File: src/rtl/mem_stage_pkg.sv
// Shared types for the load/store stage: opcodes, FSM states, request bundle.
// Also holds the opcode decoder used by mem_stage.
package mem_stage_pkg;

    localparam logic [5:0] OP_LW  = 6'b100011;
    localparam logic [5:0] OP_LB  = 6'b100000;
    localparam logic [5:0] OP_LBU = 6'b100100;
    localparam logic [5:0] OP_SW  = 6'b101011;
    localparam logic [5:0] OP_SB  = 6'b101000;

    typedef enum logic [1:0] {
        IDLE = 2'd0,
        REQ  = 2'd1,
        DONE = 2'd2
    } state_t;

    typedef struct packed {
        logic isMem;
        logic isLoad;
        logic isWord;
        logic isSigned;
    } decode_t;

    typedef struct packed {
        logic        isLoad;
        logic        isWord;
        logic        isSigned;
        logic [1:0]  lane;
        logic [29:0] wordAddr;
        logic [3:0]  sel;
        logic [31:0] wdata;
        logic [4:0]  rt;
    } memReq_t;

    function automatic decode_t decodeOp(input logic [5:0] op);
        decode_t d;
        d = '0;
        unique case (1'b1)
            (op == OP_LW): d = '{isMem: 1'b1, isLoad: 1'b1,
                                 isWord: 1'b1, isSigned: 1'b0};
            (op == OP_LB): d = '{isMem: 1'b1, isLoad: 1'b1,
                                 isWord: 1'b0, isSigned: 1'b1};
            (op == OP_LBU): d = '{isMem: 1'b1, isLoad: 1'b1,
                                  isWord: 1'b0, isSigned: 1'b0};
            (op == OP_SW): d = '{isMem: 1'b1, isLoad: 1'b0,
                                 isWord: 1'b1, isSigned: 1'b0};
            (op == OP_SB): d = '{isMem: 1'b1, isLoad: 1'b0,
                                 isWord: 1'b0, isSigned: 1'b0};
            default: d = '0;
        endcase
        return d;
    endfunction

endpackage

File: src/rtl/mem_stage_if.sv
// Data RAM request/acknowledge bus between the load/store stage and memory.
// The stage is master; the RAM (or its model) is slave.
interface mem_stage_if;

    logic        memCe;
    logic        memWe;
    logic [31:0] memAddr;
    logic [3:0]  memSel;
    logic [31:0] memWdata;
    logic [31:0] memRdata;
    logic        memAck;

    modport master (
        output memCe, memWe, memAddr, memSel, memWdata,
        input  memRdata, memAck
    );

    modport slave (
        input  memCe, memWe, memAddr, memSel, memWdata,
        output memRdata, memAck
    );

endinterface

File: src/rtl/mem_stage_load_align.sv
// Load formatting: picks the addressed byte lane (little-endian) and
// sign- or zero-extends it; whole words pass unchanged.
module load_align (
    input  logic [31:0] rdata,
    input  logic [1:0]  lane,
    input  logic        isWord,
    input  logic        isSigned,
    output logic [31:0] data
);

    logic [7:0] laneByte;

    always_comb begin
        laneByte = rdata[{lane, 3'b000} +: 8];
        if (isWord)
            data = rdata;
        else if (isSigned)
            data = {{24{laneByte[7]}}, laneByte};
        else
            data = {24'h0, laneByte};
    end

endmodule

File: src/rtl/mem_stage.sv
// Load/store stage: passes ALU results through, runs lw/lb/lbu/sw/sb as a
// req/ack RAM transaction and stalls fetch until it finishes.
module mem_stage
    import mem_stage_pkg::*;
#(
    parameter int ACK_TIMEOUT = 16,
    parameter int TO_W        = 5
) (
    input  logic        clk,
    input  logic        rst,
    input  logic [5:0]  op,
    input  logic [31:0] memAddr_i,
    input  logic [31:0] memWdata_i,
    input  logic        regcWr_i,
    input  logic [4:0]  regcAddr_i,
    input  logic [31:0] regcData_i,
    output logic        regcWr,
    output logic [4:0]  regcAddr,
    output logic [31:0] regcData,
    output logic        stall,
    mem_stage_if.master bus,
    output logic        alignErr,
    output logic        busErr
);

    localparam logic [TO_W-1:0] CNT_LAST = TO_W'(ACK_TIMEOUT - 1);

    state_t          state, stateNext;
    logic [TO_W-1:0] cnt;
    memReq_t         req, reqIn;
    logic [31:0]     rdataQ;
    logic            alignQ, busQ;
    logic            stallRaw;
    logic            misalign;
    logic            timeout;
    decode_t         dec;
    logic [31:0]     loadData;

    assign dec      = decodeOp(op);
    assign misalign = dec.isWord && (memAddr_i[1:0] != 2'b00);
    assign timeout  = (cnt == CNT_LAST);

    always_comb begin
        reqIn          = '0;
        reqIn.isLoad   = dec.isLoad;
        reqIn.isWord   = dec.isWord;
        reqIn.isSigned = dec.isSigned;
        reqIn.lane     = memAddr_i[1:0];
        reqIn.wordAddr = memAddr_i[31:2];
        reqIn.rt       = regcAddr_i;
        if (dec.isWord) begin
            reqIn.sel   = 4'b1111;
            reqIn.wdata = memWdata_i;
        end else begin
            reqIn.sel   = 4'b0001 << memAddr_i[1:0];
            reqIn.wdata = {4{memWdata_i[7:0]}};
        end
    end

    load_align u_align (
        .rdata    (rdataQ),
        .lane     (req.lane),
        .isWord   (req.isWord),
        .isSigned (req.isSigned),
        .data     (loadData)
    );

    always_ff @(posedge clk or negedge rst) begin
        if (!rst) begin
            state  <= IDLE;
            cnt    <= '0;
            req    <= '0;
            rdataQ <= '0;
            alignQ <= 1'b0;
            busQ   <= 1'b0;
        end else begin
            state <= stateNext;
            if (state == IDLE && dec.isMem) begin
                req    <= reqIn;
                alignQ <= misalign;
                busQ   <= 1'b0;
                cnt    <= '0;
            end
            if (state == REQ) begin
                // A late ack still counts even on the timeout cycle.
                if (bus.memAck)
                    rdataQ <= bus.memRdata;
                else if (timeout)
                    busQ <= 1'b1;
                if (cnt != '1)
                    cnt <= cnt + TO_W'(1);
            end
        end
    end

    always_comb begin
        stateNext = state;
        stallRaw  = 1'b0;
        regcWr    = regcWr_i;
        regcAddr  = regcAddr_i;
        regcData  = regcData_i;
        unique case (state)
            IDLE: begin
                if (dec.isMem) begin
                    stallRaw  = 1'b1;
                    regcWr    = 1'b0;
                    stateNext = misalign ? DONE : REQ;
                end
            end
            REQ: begin
                stallRaw = 1'b1;
                regcWr   = 1'b0;
                if (bus.memAck || timeout)
                    stateNext = DONE;
            end
            DONE: begin
                regcWr    = req.isLoad & ~alignQ & ~busQ;
                regcAddr  = req.rt;
                regcData  = loadData;
                stateNext = IDLE;
            end
            default: stateNext = IDLE;
        endcase
    end

    assign stall        = stallRaw & rst;
    assign bus.memCe    = (state == REQ);
    assign bus.memWe    = (state == REQ) & ~req.isLoad;
    assign bus.memAddr  = {req.wordAddr, 2'b00};
    assign bus.memSel   = req.sel;
    assign bus.memWdata = req.wdata;
    assign alignErr     = (state == DONE) & alignQ;
    assign busErr       = (state == DONE) & busQ;

endmodule

File: src/flat_wrapper.sv
// flat-port wrapper written by rule: the top's interface ports become plain ports
module mem_stage_flat import mem_stage_pkg::*;
#(
    parameter int ACK_TIMEOUT = 16,
    parameter int TO_W        = 5
)
  (clk, rst, op, memAddr_i, memWdata_i, regcWr_i, regcAddr_i, regcData_i, regcWr, regcAddr, regcData, stall, alignErr, busErr, bus_memCe, bus_memWe, bus_memAddr, bus_memSel, bus_memWdata, bus_memRdata, bus_memAck);
  mem_stage_if bus_i ();
  input  logic clk;
  input  logic rst;
  input  logic [5:0] op;
  input  logic [31:0] memAddr_i;
  input  logic [31:0] memWdata_i;
  input  logic regcWr_i;
  input  logic [4:0] regcAddr_i;
  input  logic [31:0] regcData_i;
  output logic regcWr;
  output logic [4:0] regcAddr;
  output logic [31:0] regcData;
  output logic stall;
  output logic alignErr;
  output logic busErr;
  output wire logic [$bits(bus_i.memCe)-1:0] bus_memCe;
  output wire logic [$bits(bus_i.memWe)-1:0] bus_memWe;
  output wire logic [$bits(bus_i.memAddr)-1:0] bus_memAddr;
  output wire logic [$bits(bus_i.memSel)-1:0] bus_memSel;
  output wire logic [$bits(bus_i.memWdata)-1:0] bus_memWdata;
  input wire logic [$bits(bus_i.memRdata)-1:0] bus_memRdata;
  input wire logic [$bits(bus_i.memAck)-1:0] bus_memAck;
  assign bus_memCe = bus_i.memCe;
  assign bus_memWe = bus_i.memWe;
  assign bus_memAddr = bus_i.memAddr;
  assign bus_memSel = bus_i.memSel;
  assign bus_memWdata = bus_i.memWdata;
  assign bus_i.memRdata = bus_memRdata;
  assign bus_i.memAck = bus_memAck;
  mem_stage #(.ACK_TIMEOUT(ACK_TIMEOUT), .TO_W(TO_W)) u_core (.clk(clk), .rst(rst), .op(op), .memAddr_i(memAddr_i), .memWdata_i(memWdata_i), .regcWr_i(regcWr_i), .regcAddr_i(regcAddr_i), .regcData_i(regcData_i), .regcWr(regcWr), .regcAddr(regcAddr), .regcData(regcData), .stall(stall), .bus(bus_i), .alignErr(alignErr), .busErr(busErr));
endmodule
File: config.mk
export PLATFORM = asap7
export DESIGN_NAME = mem_stage_flat
export DESIGN_NICKNAME = d
export VERILOG_FILES = /design/src/rtl/mem_stage_pkg.sv /design/src/rtl/mem_stage_if.sv /design/src/rtl/mem_stage_load_align.sv /design/src/rtl/mem_stage.sv /design/src/flat_wrapper.sv
export SDC_FILE = /design/constraint.sdc
export NUM_CORES = 1
export LEC_CHECK = 0
export ABC_AREA = 1
export BUFFER_PORTS_ARGS = -buffer_cell BUFx2_ASAP7_75t_R
export CAP_MARGIN = 25
export CORE_ASPECT_RATIO = 1.2
export CORE_UTILIZATION = 30
export CORNER = BC
export CTS_CLUSTER_DIAMETER = 50
export CTS_CLUSTER_SIZE = 40
export DETAILED_ROUTE_END_ITERATION = 12
export GPL_ROUTABILITY_DRIVEN = 0
export PLACE_DENSITY_LB_ADDON = 0.12
export SLEW_MARGIN = 20
export SYNTH_ARGS = -nofsm -noshare
export SYNTH_HDL_FRONTEND = slang
export SYNTH_HIERARCHICAL = 1
export SYNTH_MINIMUM_KEEP_SIZE = 0
export SYNTH_SLANG_ARGS = --single-unit
File: constraint.sdc
# times in ps, capacitances in fF
create_clock -name clk -period 360 [get_ports clk]
set_input_delay 72 -clock clk [delete_from_list [all_inputs] [get_ports clk]]
set_output_delay 72 -clock clk [all_outputs]
set_load 3 [all_outputs]
==> impl_results.md, run 1 <==
- Status: completed
- Number of global-route vias before repair: 7463
- Setup crit end kind: output pin
- I/O Buffers: 251
- Crit Path Class: reg2out
- Row cnt: 76
- Synth cell types: 29
- Layout cell share with drive strength beyond 1: 32.9%
- Die Y: 22.8 µm
- Post-route DRC violation count: 0
- Pint: 0.00191 W
- Ys flop type: DFFASRHQNx1
- Most frequent cells after synthesis: 157 x INVx1, 132 x NAND2x1, 117 x DFFASRHQNx1, 103 x BUFx2, 84 x AO21x1
- Clk buf depth: 2
- Top area cells in the synthesized netlist: DFFASRHQNx1 41%, NAND2x1 11%, OAI21x1 8.3%
- Period utilisation layout: 95.6%
- CTS clk-pin slew, worst paths: 11 ps
- M3 wire len: 1.33 mm
- TritonCTS Buffers: 17
- Dominant cell type by area after synthesis: DFFASRHQNx1
- Switching Fraction: 41.5%
- CP Launch Type: register
- Endpoints failing setup: 0
- R2r worst-path depth: 6
- Filler cells: 1942
- Leak pwr: 66.0 nW
- Fin. max-slew vios: 0
- IO Pins: 254
- Pwr/cell area: 24400 nW/µm²
- Post-CTS resize count: 0
- CP max-delay cell: DFFASRHQNx1
- Critical Path RT: 288 ps
- Clk sink count: 117
- Post-Syn Area: 108 µm²
- Max Clk Rate: 2910 MHz
- Slew headroom: 35.4%
- Sw power: 0.00136 W
- Die Area: 442 µm²
- Worst-Margin Slew: 207 ps
- Final core occ: 37.8%
- Worst hold path class: in2async
- CP endpoint: regcData[28]
- Post-synth ARST share: 100%
- Area occupied by registers: 44.4 µm²
- Critical Path, Cell by Cell: INVx2, INVx4, NOR2x1, NOR2x1, OAI21x1, BUFx4, OAI21x1, AND3x1, AO21x1, BUFx2
- Syn avg cell area: 0.122 µm²
- Logic gate share of total power: 52.3%
- Worst-Skew Late Latency: 63 ps
- Area Overhead vs Synth: 23.5%
- R2R Path Start: u_core/state[0]
- DR iter-0 viols: 134
- Total track usage: 7.67%
- DP Wirelength: 2.17 mm
- RSZ-0062 raised after global routing: no
- ANT nets after route: 0
- Setup bufs post-CTS: 0
- Die X: 19.4 µm
- Final #Nets: 1320
- Vias post-DR: 7990
- Flop pwr share: 29.9%
- Clk_skew: 3.48 ps
- M4 WL post-DR: 287 µm
- Total gr overflow: 0
- First-pass GRT wire length: 4.18 mm
- WHS: 6.36 ps
- Worst IR Drop VDD: 5.52 mV
- TritonCTS clock tree: built
- Hold_buf cts: 0
- Max incr delay on CP: 42 ps
- Post-synthesis sequential area ratio: 40.9%
- Pre-Repair DR Iteration Count: 4
- Clock share of power: 17.8%
- R2r endpoint: u_core/bus.memAddr[29]
- Synth Register Bits: 117
- Drt wl/cell: 2.07 µm
- Multi-input logic area: 47.0 µm²
- Worst Path Max Fanout: 25
- Initial core utilization: 30.6%
- Root Driver: BUFx4
- Count leader, synth: INVx1
- Ant. Diodes: 0
- Largest net degree at the start of global routing: 64
- Hold Vio Cnt, Final: 0
- Min cycle time layout: 344 ps
- TNS Setup: 0 ps
- Synth Instances: 891
- Critical Path AT: 272 ps
- Synth warn: 34
- Routed WL: 2.78 mm
- Launch point of the worst path: u_core/req[71]
- Placeable Area: 355 µm²
- H-Tree Depth: 4
- Reg2Reg Setup Slack: 93 ps
- Drt via density: 5.95
- Max cap viols: 0
- Top-area cell type share of the netlist area: 40.9%
- M2 WL: 1.04 mm
metrics by stage:
| stage | setup WS, ps | power, W | instance area (µm²) | std cells |
|---|---|---|---|---|
| after floorplan | 103 | 0.00249 | 114 | 1008 |
| after global placement | 74.5 | 0.00271 | 129 | 1310 |
| after detailed placement | 71.7 | 0.00271 | 129 | 1310 |
| after CTS | 3.84 | 0.00330 | 134 | 1342 |
| after global routing | 3.97 | 0.00340 | 134 | 1342 |
| final | 16.0 | 0.00327 | 134 | 1342 |
critical path, delay by kind of cell (launching register included):
kind / cells / cell delay, ps
simple gates: 3 / 41
buf+inv: 4 / 81
flops: 1 / 42
compound gates: 3 / 34
state kept, by name, indices dropped and copies added (netlist names):
signal,cells
u_core/bus.memWdata,32
u_core/rdataQ,32
u_core/bus.memAddr,30
u_core/req,10
u_core/cnt,5
u_core/bus.memSel,4
u_core/state,2
u_core/alignQ,1
u_core/busQ,1
layout by cell type, fill, tap and decap left out, types with 2 or more instances in the layout:
cell type | netlist | layout
INVx3 | 0 | 3
AND3x1 | 72 | 72
NAND2x1 | 132 | 132
AO21x1 | 84 | 84
TIELOx1 | 1 | 2
INVx1 | 157 | 154
AND2x2 | 4 | 4
TIEHIx1 | 1 | 117
BUFx6f | 2 | 5
OAI21x1 | 77 | 77
BUFx10 | 0 | 16
BUFx4 | 0 | 2
NAND3x1 | 2 | 2
BUFx2 | 103 | 252
NOR2x1 | 25 | 25
INVx2 | 2 | 5
AOI21x1 | 11 | 11
DFFASRHQNx1 | 117 | 117
INVx4 | 2 | 4
OA21x2 | 72 | 72
NOR3x1 | 2 | 2
BUFx12 | 0 | 3
INVx5 | 0 | 4
BUFx3 | 12 | 16
cells by family after synthesis:
group / Yosys count / synth area share, %
xor+xnor: 2 / 0.309
other cells: 2 / 0.0807
flops: 117 / 40.9
simple gates: 241 / 19.8
compound gates: 245 / 23.2
buf+inv: 284 / 15.7
cell type report:
cell class	count	share of cell area (%)
multi-input cells	488	35.1
flip-flops and latches	117	33.1
repair buffers	272	15.3
inverters	162	5.49
tie cells	119	3.89
well taps	152	3.31
clock buffers	23	3.28
clock inverters	9	0.599
routing by layer:
| layer | up-vias | share of wire (%) | track usage, % |
|---|---|---|---|
| M1 | 3175 | - | - |
| M2 | 4295 | 37 | 15.7 |
| M3 | 385 | 48 | 15.1 |
| M4 | 135 | 10 | 4.18 |
| M5 | 0 | 4.5 | 2.75 |
| M6 | 0 | 0 | 0 |
| M7 | - | 0 | 0 |
how the worst min path moves through the flow:
stage	startpoint	to	slack, ps	depth (start not counted)
after floorplan	u_core/cnt[2]	u_core/cnt[2]	37	1
after global placement	u_core/cnt[2]	u_core/cnt[2]	38	1
after detailed placement	u_core/cnt[2]	u_core/cnt[2]	39	1
after CTS	rst	u_core/rdataQ[24]	6	1
after global routing	rst	u_core/rdataQ[30]	3	1
final	rst	u_core/rdataQ[30]	6	1
power by group through the flow:
| stage | Clock (W) | Combinational (W) | Sequential, W |
|---|---|---|---|
| 2_1_floorplan | 0 | 0.00152 | 0.000967 |
| 3_3_place_gp | 0 | 0.00173 | 0.000987 |
| 3_5_place_dp | 0 | 0.00173 | 0.000985 |
| 4_1_cts | 0.000595 | 0.00173 | 0.000977 |
| 5_1_grt | 0.000612 | 0.00180 | 0.000990 |
| 6_report | 0.000581 | 0.00171 | 0.000976 |
(Power assumes the default switching activity.)
==> inputs of run 2 (changes only) <==
--- a/config.mk
+++ b/config.mk
@@ -16,9 +16,8 @@
 export DETAILED_ROUTE_END_ITERATION = 12
 export GPL_ROUTABILITY_DRIVEN = 0
 export PLACE_DENSITY_LB_ADDON = 0.12
+export RECOVER_POWER = 25
 export SLEW_MARGIN = 20
 export SYNTH_ARGS = -nofsm -noshare
 export SYNTH_HDL_FRONTEND = slang
-export SYNTH_HIERARCHICAL = 1
-export SYNTH_MINIMUM_KEEP_SIZE = 0
 export SYNTH_SLANG_ARGS = --single-unit
==> run 2 against run 1 <==
Synthesized cell count decreased by 7.6%. Worst hold slack improved by 15 ps. Sequential power decreased by 11%.
==> impl_results.md, run 2 <==
- Ant. Diodes: 0
- First-pass GRT wire length: 3.90 mm
- Clk_skew: 3.95 ps
- TritonCTS clock tree: built
- Crit Path Class: reg2out
- Synth Instances: 823
- Hold_buf cts: 0
- Row cnt: 75
- Post-Syn Area: 104 µm²
- Post-route DRC violation count: 0
- Sw power: 0.000872 W
- Layout cell share with drive strength beyond 1: 40.2%
- Switching Fraction: 36.1%
- Setup crit end kind: output pin
- Post-synth ARST share: 100%
- RSZ-0062 raised after global routing: no
- IO Pins: 254
- Period utilisation layout: 94.1%
- Pre-Repair DR Iteration Count: 2
- Status: completed
- Ys flop type: DFFASRHQNx1
- ANT nets after route: 0
- R2r worst-path depth: 5
- Pre-CTS setup slack: 68.6 ps
- Worst Path Max Fanout: 46
- Slew headroom: 22.4%
- Endpoints failing setup: 0
- Worst hold path class: in2reg
- Flop pwr share: 35.8%
- Hold Crit Depth: 2
- Placeable Area: 343 µm²
- Most frequent cells in the layout: 254 x BUFx2, 137 x OA21x2, 126 x INVx1, 119 x NAND2x1
- Area Overhead vs Synth: 25.6%
- Worst IR Drop VDD: 3.24 mV
- Final #Nets: 1262
- DR iter-0 viols: 109
- Final worst setup slack: 21.4 ps
- Most frequent cells after synthesis: 137 x OA21x2, 126 x INVx1, 119 x NAND2x1, 117 x DFFASRHQNx1, 98 x BUFx2
- Clock share of power: 24.1%
- Die Area: 427 µm²
- Max Clk Rate: 2950 MHz
- Clk sink count: 117
- Top area cells in the synthesized netlist: DFFASRHQNx1 43%, OA21x2 13%, NAND2x1 10%
- Fin. max-slew vios: 0
- Clk buf depth: 2
- Pwr/cell area: 18400 nW/µm²
- Hold Vio Cnt, Final: 0
- Worst-Margin Slew: 248 ps
- PnR Total Power: 0.00241 W
- Syn avg cell area: 0.127 µm²
- Root Driver: BUFx4
- TNS Setup: 0 ps
- Drt wl/cell: 2.01 µm
- Initial core utilization: 30.4%
- Synth warn: 1
- Total track usage: 7.37%
- Top-area cell type share of the netlist area: 42.5%
- Dominant cell type by area after synthesis: DFFASRHQNx1
- Drt via density: 5.87
- Logic gate share of total power: 40.1%
- Most common cell after layout, fill and taps aside: BUFx2
- Vias post-DR: 7508
- Largest net degree at the start of global routing: 67
- Critical Path AT: 267 ps
- Pint: 0.00154 W
- Synth cell types: 25
- CP Launch Type: register
- Post-synthesis sequential area ratio: 42.5%
- Min cycle time layout: 339 ps
- Leak pwr: 65.9 nW
- Routed WL: 2.58 mm
- Worst-Skew Late Latency: 62 ps
- Die Y: 22.4 µm
- Total gr overflow: 0
- Critical Path RT: 288 ps
- CTS clk-pin slew, worst paths: 13 ps
- DP Wirelength: 1.98 mm
- Synth Register Bits: 117
- TritonCTS Buffers: 17
- Count leader, synth: OA21x2
- Number of global-route vias before repair: 7145
- Die X: 19.0 µm
- Max cap viols: 0
- H-Tree Depth: 4
- I/O Buffers: 251
run 2: logic make-up after synthesis:
| kind of cell | after synthesis | synth area share (%) |
|---|---|---|
| other cells | 2 | 0.0838 |
| buf+inv | 243 | 13.7 |
| simple gates | 193 | 16.7 |
| compound gates | 266 | 26.7 |
| flops | 117 | 42.5 |
| xor+xnor | 2 | 0.307 |
run 2: critical path, stage by stage, from the launching register on:
cell	delay, ps
DFFASRHQNx1	54
NOR2x2	34
BUFx6f	30
OA21x2	30
AOI21x1	8
BUFx2	19
run 2: layout make-up:
type,count,area [µm²]
clock inverters,6,0.481
tie cells,119,5.21
multi-input cells,462,45.8
well taps,150,4.37
clock buffers,24,4.67
flip-flops and latches,117,44.4
repair buffers,272,20.4
inverters,130,5.76
fillers,1857,212
run 2: power by group through the flow:
stage / clock [W] / sequential, W / combinational, W
finish: 0.000582 / 0.000865 / 0.000967
global route: 0.000611 / 0.000880 / 0.00102
CTS: 0.000594 / 0.000872 / 0.000966
detailed placement: 0 / 0.000879 / 0.000964
global placement: 0 / 0.000880 / 0.000961
floorplan: 0 / 0.000845 / 0.000844
run 2: what timing repair did:
action,in CTS,in global routing
setup buffers,0,2
gates resized for setup,0,1
endpoints found under the setup margin,0,26
run 2: metal layers:
metal | GRT usage, % | routed length [µm]
M2 | 15.3 | 963
M3 | 14.2 | 1210
M4 | 4.37 | 293
M5 | 2.45 | 108
M6 | 0 | 0
M7 | 0 | 0
run 2: final timing paths:
path	from	end	slack (ps)
worst max register to register	u_core.state[1]	u_core.rdataQ[4]	118
worst max-delay path	u_core.state[1]	regcData[29]	21
min in group asynchronous	rst	u_core.bus.memWdata[13]	61
worst min-delay path	memAddr_i[15]	u_core.bus.memAddr[15]	22
max in group asynchronous	rst	u_core.rdataQ[30]	224
worst min register to register	u_core.cnt[2]	u_core.cnt[2]	38
run 2: through the flow:
step                instance area [µm²]  utilization [%]  hold slack, ps  instances
floorplan                           109                -            36.8        940
global placement                    126             36.6            37.8       1247
detailed placement                  126             36.6            38.0       1247
CTS                                 131             38.1            19.5       1277
global route                        131             38.2            17.7       1280
finish                              131             38.2            21.6       1280
==> inputs of run 3 (changes only) <==
==> constraint.sdc (replaced) <==
# times in ps, capacitances in fF
create_clock -name clk -period 392 [get_ports clk]
set_input_delay 78.4 -clock clk [delete_from_list [all_inputs] [get_ports clk]]
set_output_delay 78.4 -clock clk [all_outputs]
set_load 3 [all_outputs]
==> run 3 against run 2 <==
Worst setup slack worse by 4.4 ps. Routed wire length decreased by 0.82%. Sequential power down 7.7%. Flip-flop and latch count is the same. Final area down 0.76%. Cell count fell by 0.78%.
==> impl_results.md, run 3 (synthesis results as in run 2) <==
- Status: completed
- Critical Path, Cell by Cell: BUFx3, INVx2, AOI21x1, OAI21x1, AOI21x1, NAND2x2, AOI21x1, BUFx2
- Multi-input logic area: 45.7 µm²
- Critical Path RT: 314 ps
- Final worst setup slack: 17.0 ps
- Critical path depth: 8
- Slew headroom: 48.1%
- WHS: 29.2 ps
- Pre-Repair DR Iteration Count: 2
- Post-CTS resize count: 0
- Worst-Skew Late Latency: 62 ps
- Area Overhead vs Synth: 24.6%
- Clk sink count: 117
- Pwr/cell area: 17000 nW/µm²
- M4 WL post-DR: 259 µm
- Hold_buf cts: 0
- Dpl cell area: 125 µm²
- Total gr overflow: 0
- Die X: 19.0 µm
- Most common cell after layout, fill and taps aside: BUFx2
- First-pass GRT wire length: 3.93 mm
- Vias post-DR: 7497
- Number of global-route vias before repair: 7325
- M3 wire len: 1.18 mm
- Routed WL: 2.55 mm
- Pre-CTS setup slack: 83.2 ps
- I/O Buffers: 251
- Most common cell on crit path: AOI21x1
- Max Clk Rate: 2670 MHz
- IO Pins: 254
- Endpoints failing setup: 0
- Worst-Margin Slew: 166 ps
- TritonCTS Buffers: 17
- Post-route DRC violation count: 0
- Root Driver: BUFx4
- Initial core utilization: 30.4%
- ANT nets after route: 0
- Total track usage: 7.44%
- Clk_skew: 3.25 ps
- CP max-delay cell: NAND2x2
- Most frequent cells in the layout: 254 x BUFx2, 137 x OA21x2, 126 x INVx1, 119 x NAND2x1
- Layout cell share with drive strength beyond 1: 39.6%
- RSZ-0062 raised after global routing: no
- Leak pwr: 64.5 nW
- DR iter-0 viols: 64
- Filler cells: 1883
- Crit Path Class: reg2out
- Area occupied by registers: 44.4 µm²
- Ant. Diodes: 0
- Placeable Area: 343 µm²
- CTS clk-pin slew, worst paths: 11 ps
- Hold Crit Depth: 2
- CP Launch Type: register
- Period utilisation layout: 95.7%
- Worst hold path class: in2reg
- Die Y: 22.4 µm
- Crit path buffers/inverters: 3
- Hold Vio Cnt, Final: 0
- M2 WL: 994 µm
- Setup bufs post-CTS: 0
- DP Wirelength: 1.97 mm
- Drt wl/cell: 2.01 µm
- Fin. max-slew vios: 0
- Placed Cells: 1240
- Critical Path AT: 297 ps
- Max cap viols: 0
- TritonCTS clock tree: built
- Clk buf depth: 2
- Drt via density: 5.90
- Final Cell Area: 130 µm²
- Worst IR Drop VDD: 3.87 mV
- Max incr delay on CP: 44 ps
- Die Area: 427 µm²
- TNS Setup: 0 ps
- Final #Nets: 1252
- Setup crit end kind: output pin
- Final cell count without fillers: 1270
- Worst path top cell family by delay: buffers and inverters
- Largest net degree at the start of global routing: 61
- H-Tree Depth: 4
- Row cnt: 75
- Worst Path Max Fanout: 24
- R2r worst-path depth: 5
- Min cycle time layout: 375 ps
-- run 3: cell types whose count changed in the layout (fill, tap and decap cells not counted), sizes merged --
cell / change
NAND2: -1
BUF: -9
-- run 3: final cells by class --
class	instances	area share, %
repair buffers	263	15.0
multi-input cells	461	35.1
tie cells	119	4.00
clock buffers	24	3.59
inverters	130	4.43
well taps	150	3.36
clock inverters	6	0.370
flip-flops and latches	117	34.1
-- run 3: per-layer routing --
metal | part of all wire [%] | global-route usage, %
M6 | 0 | 0
M7 | 0 | 0
M2 | 39 | 15.5
M5 | 4.9 | 2.92
M4 | 10 | 4.08
M3 | 46 | 14.2
-- run 3: final timing paths --
check	start	endpoint	slack (ps)
worst max-delay path	u_core.req[71]	regcData[28]	17
worst min-delay path	memAddr_i[22]	u_core.bus.memAddr[22]	29
worst max register to register	u_core.state[1]	u_core.rdataQ[2]	151
worst min register to register	u_core.cnt[2]	u_core.cnt[2]	39
max in group asynchronous	rst	u_core.bus.memWdata[6]	216
min in group asynchronous	rst	u_core.bus.memWdata[12]	31
-- run 3: worst reg2reg max path: cells and delay by family (launching register included) --
kind / cells / stage delay, ps
AND/OR/NAND/NOR: 2 / 81
AO/OA/AOI/OAI: 1 / 30
flip-flops: 1 / 56
buffers and inverters: 2 / 60
-- run 3: metrics by stage --
step | total power (W) | util, %
floorplan | 0.00155 | -
finish | 0.00221 | 37.9
global route | 0.00229 | 37.9
global placement | 0.00169 | 36.4
CTS | 0.00223 | 37.9
detailed placement | 0.00169 | 36.4
-- run 3: report_power, final --
part / total, W / internal [W] / switching [W]
combinational: 0.000874 / 0.000415 / 0.000460
clock: 0.000533 / 0.000338 / 0.000196
sequential: 0.000798 / 0.000658 / 0.000140
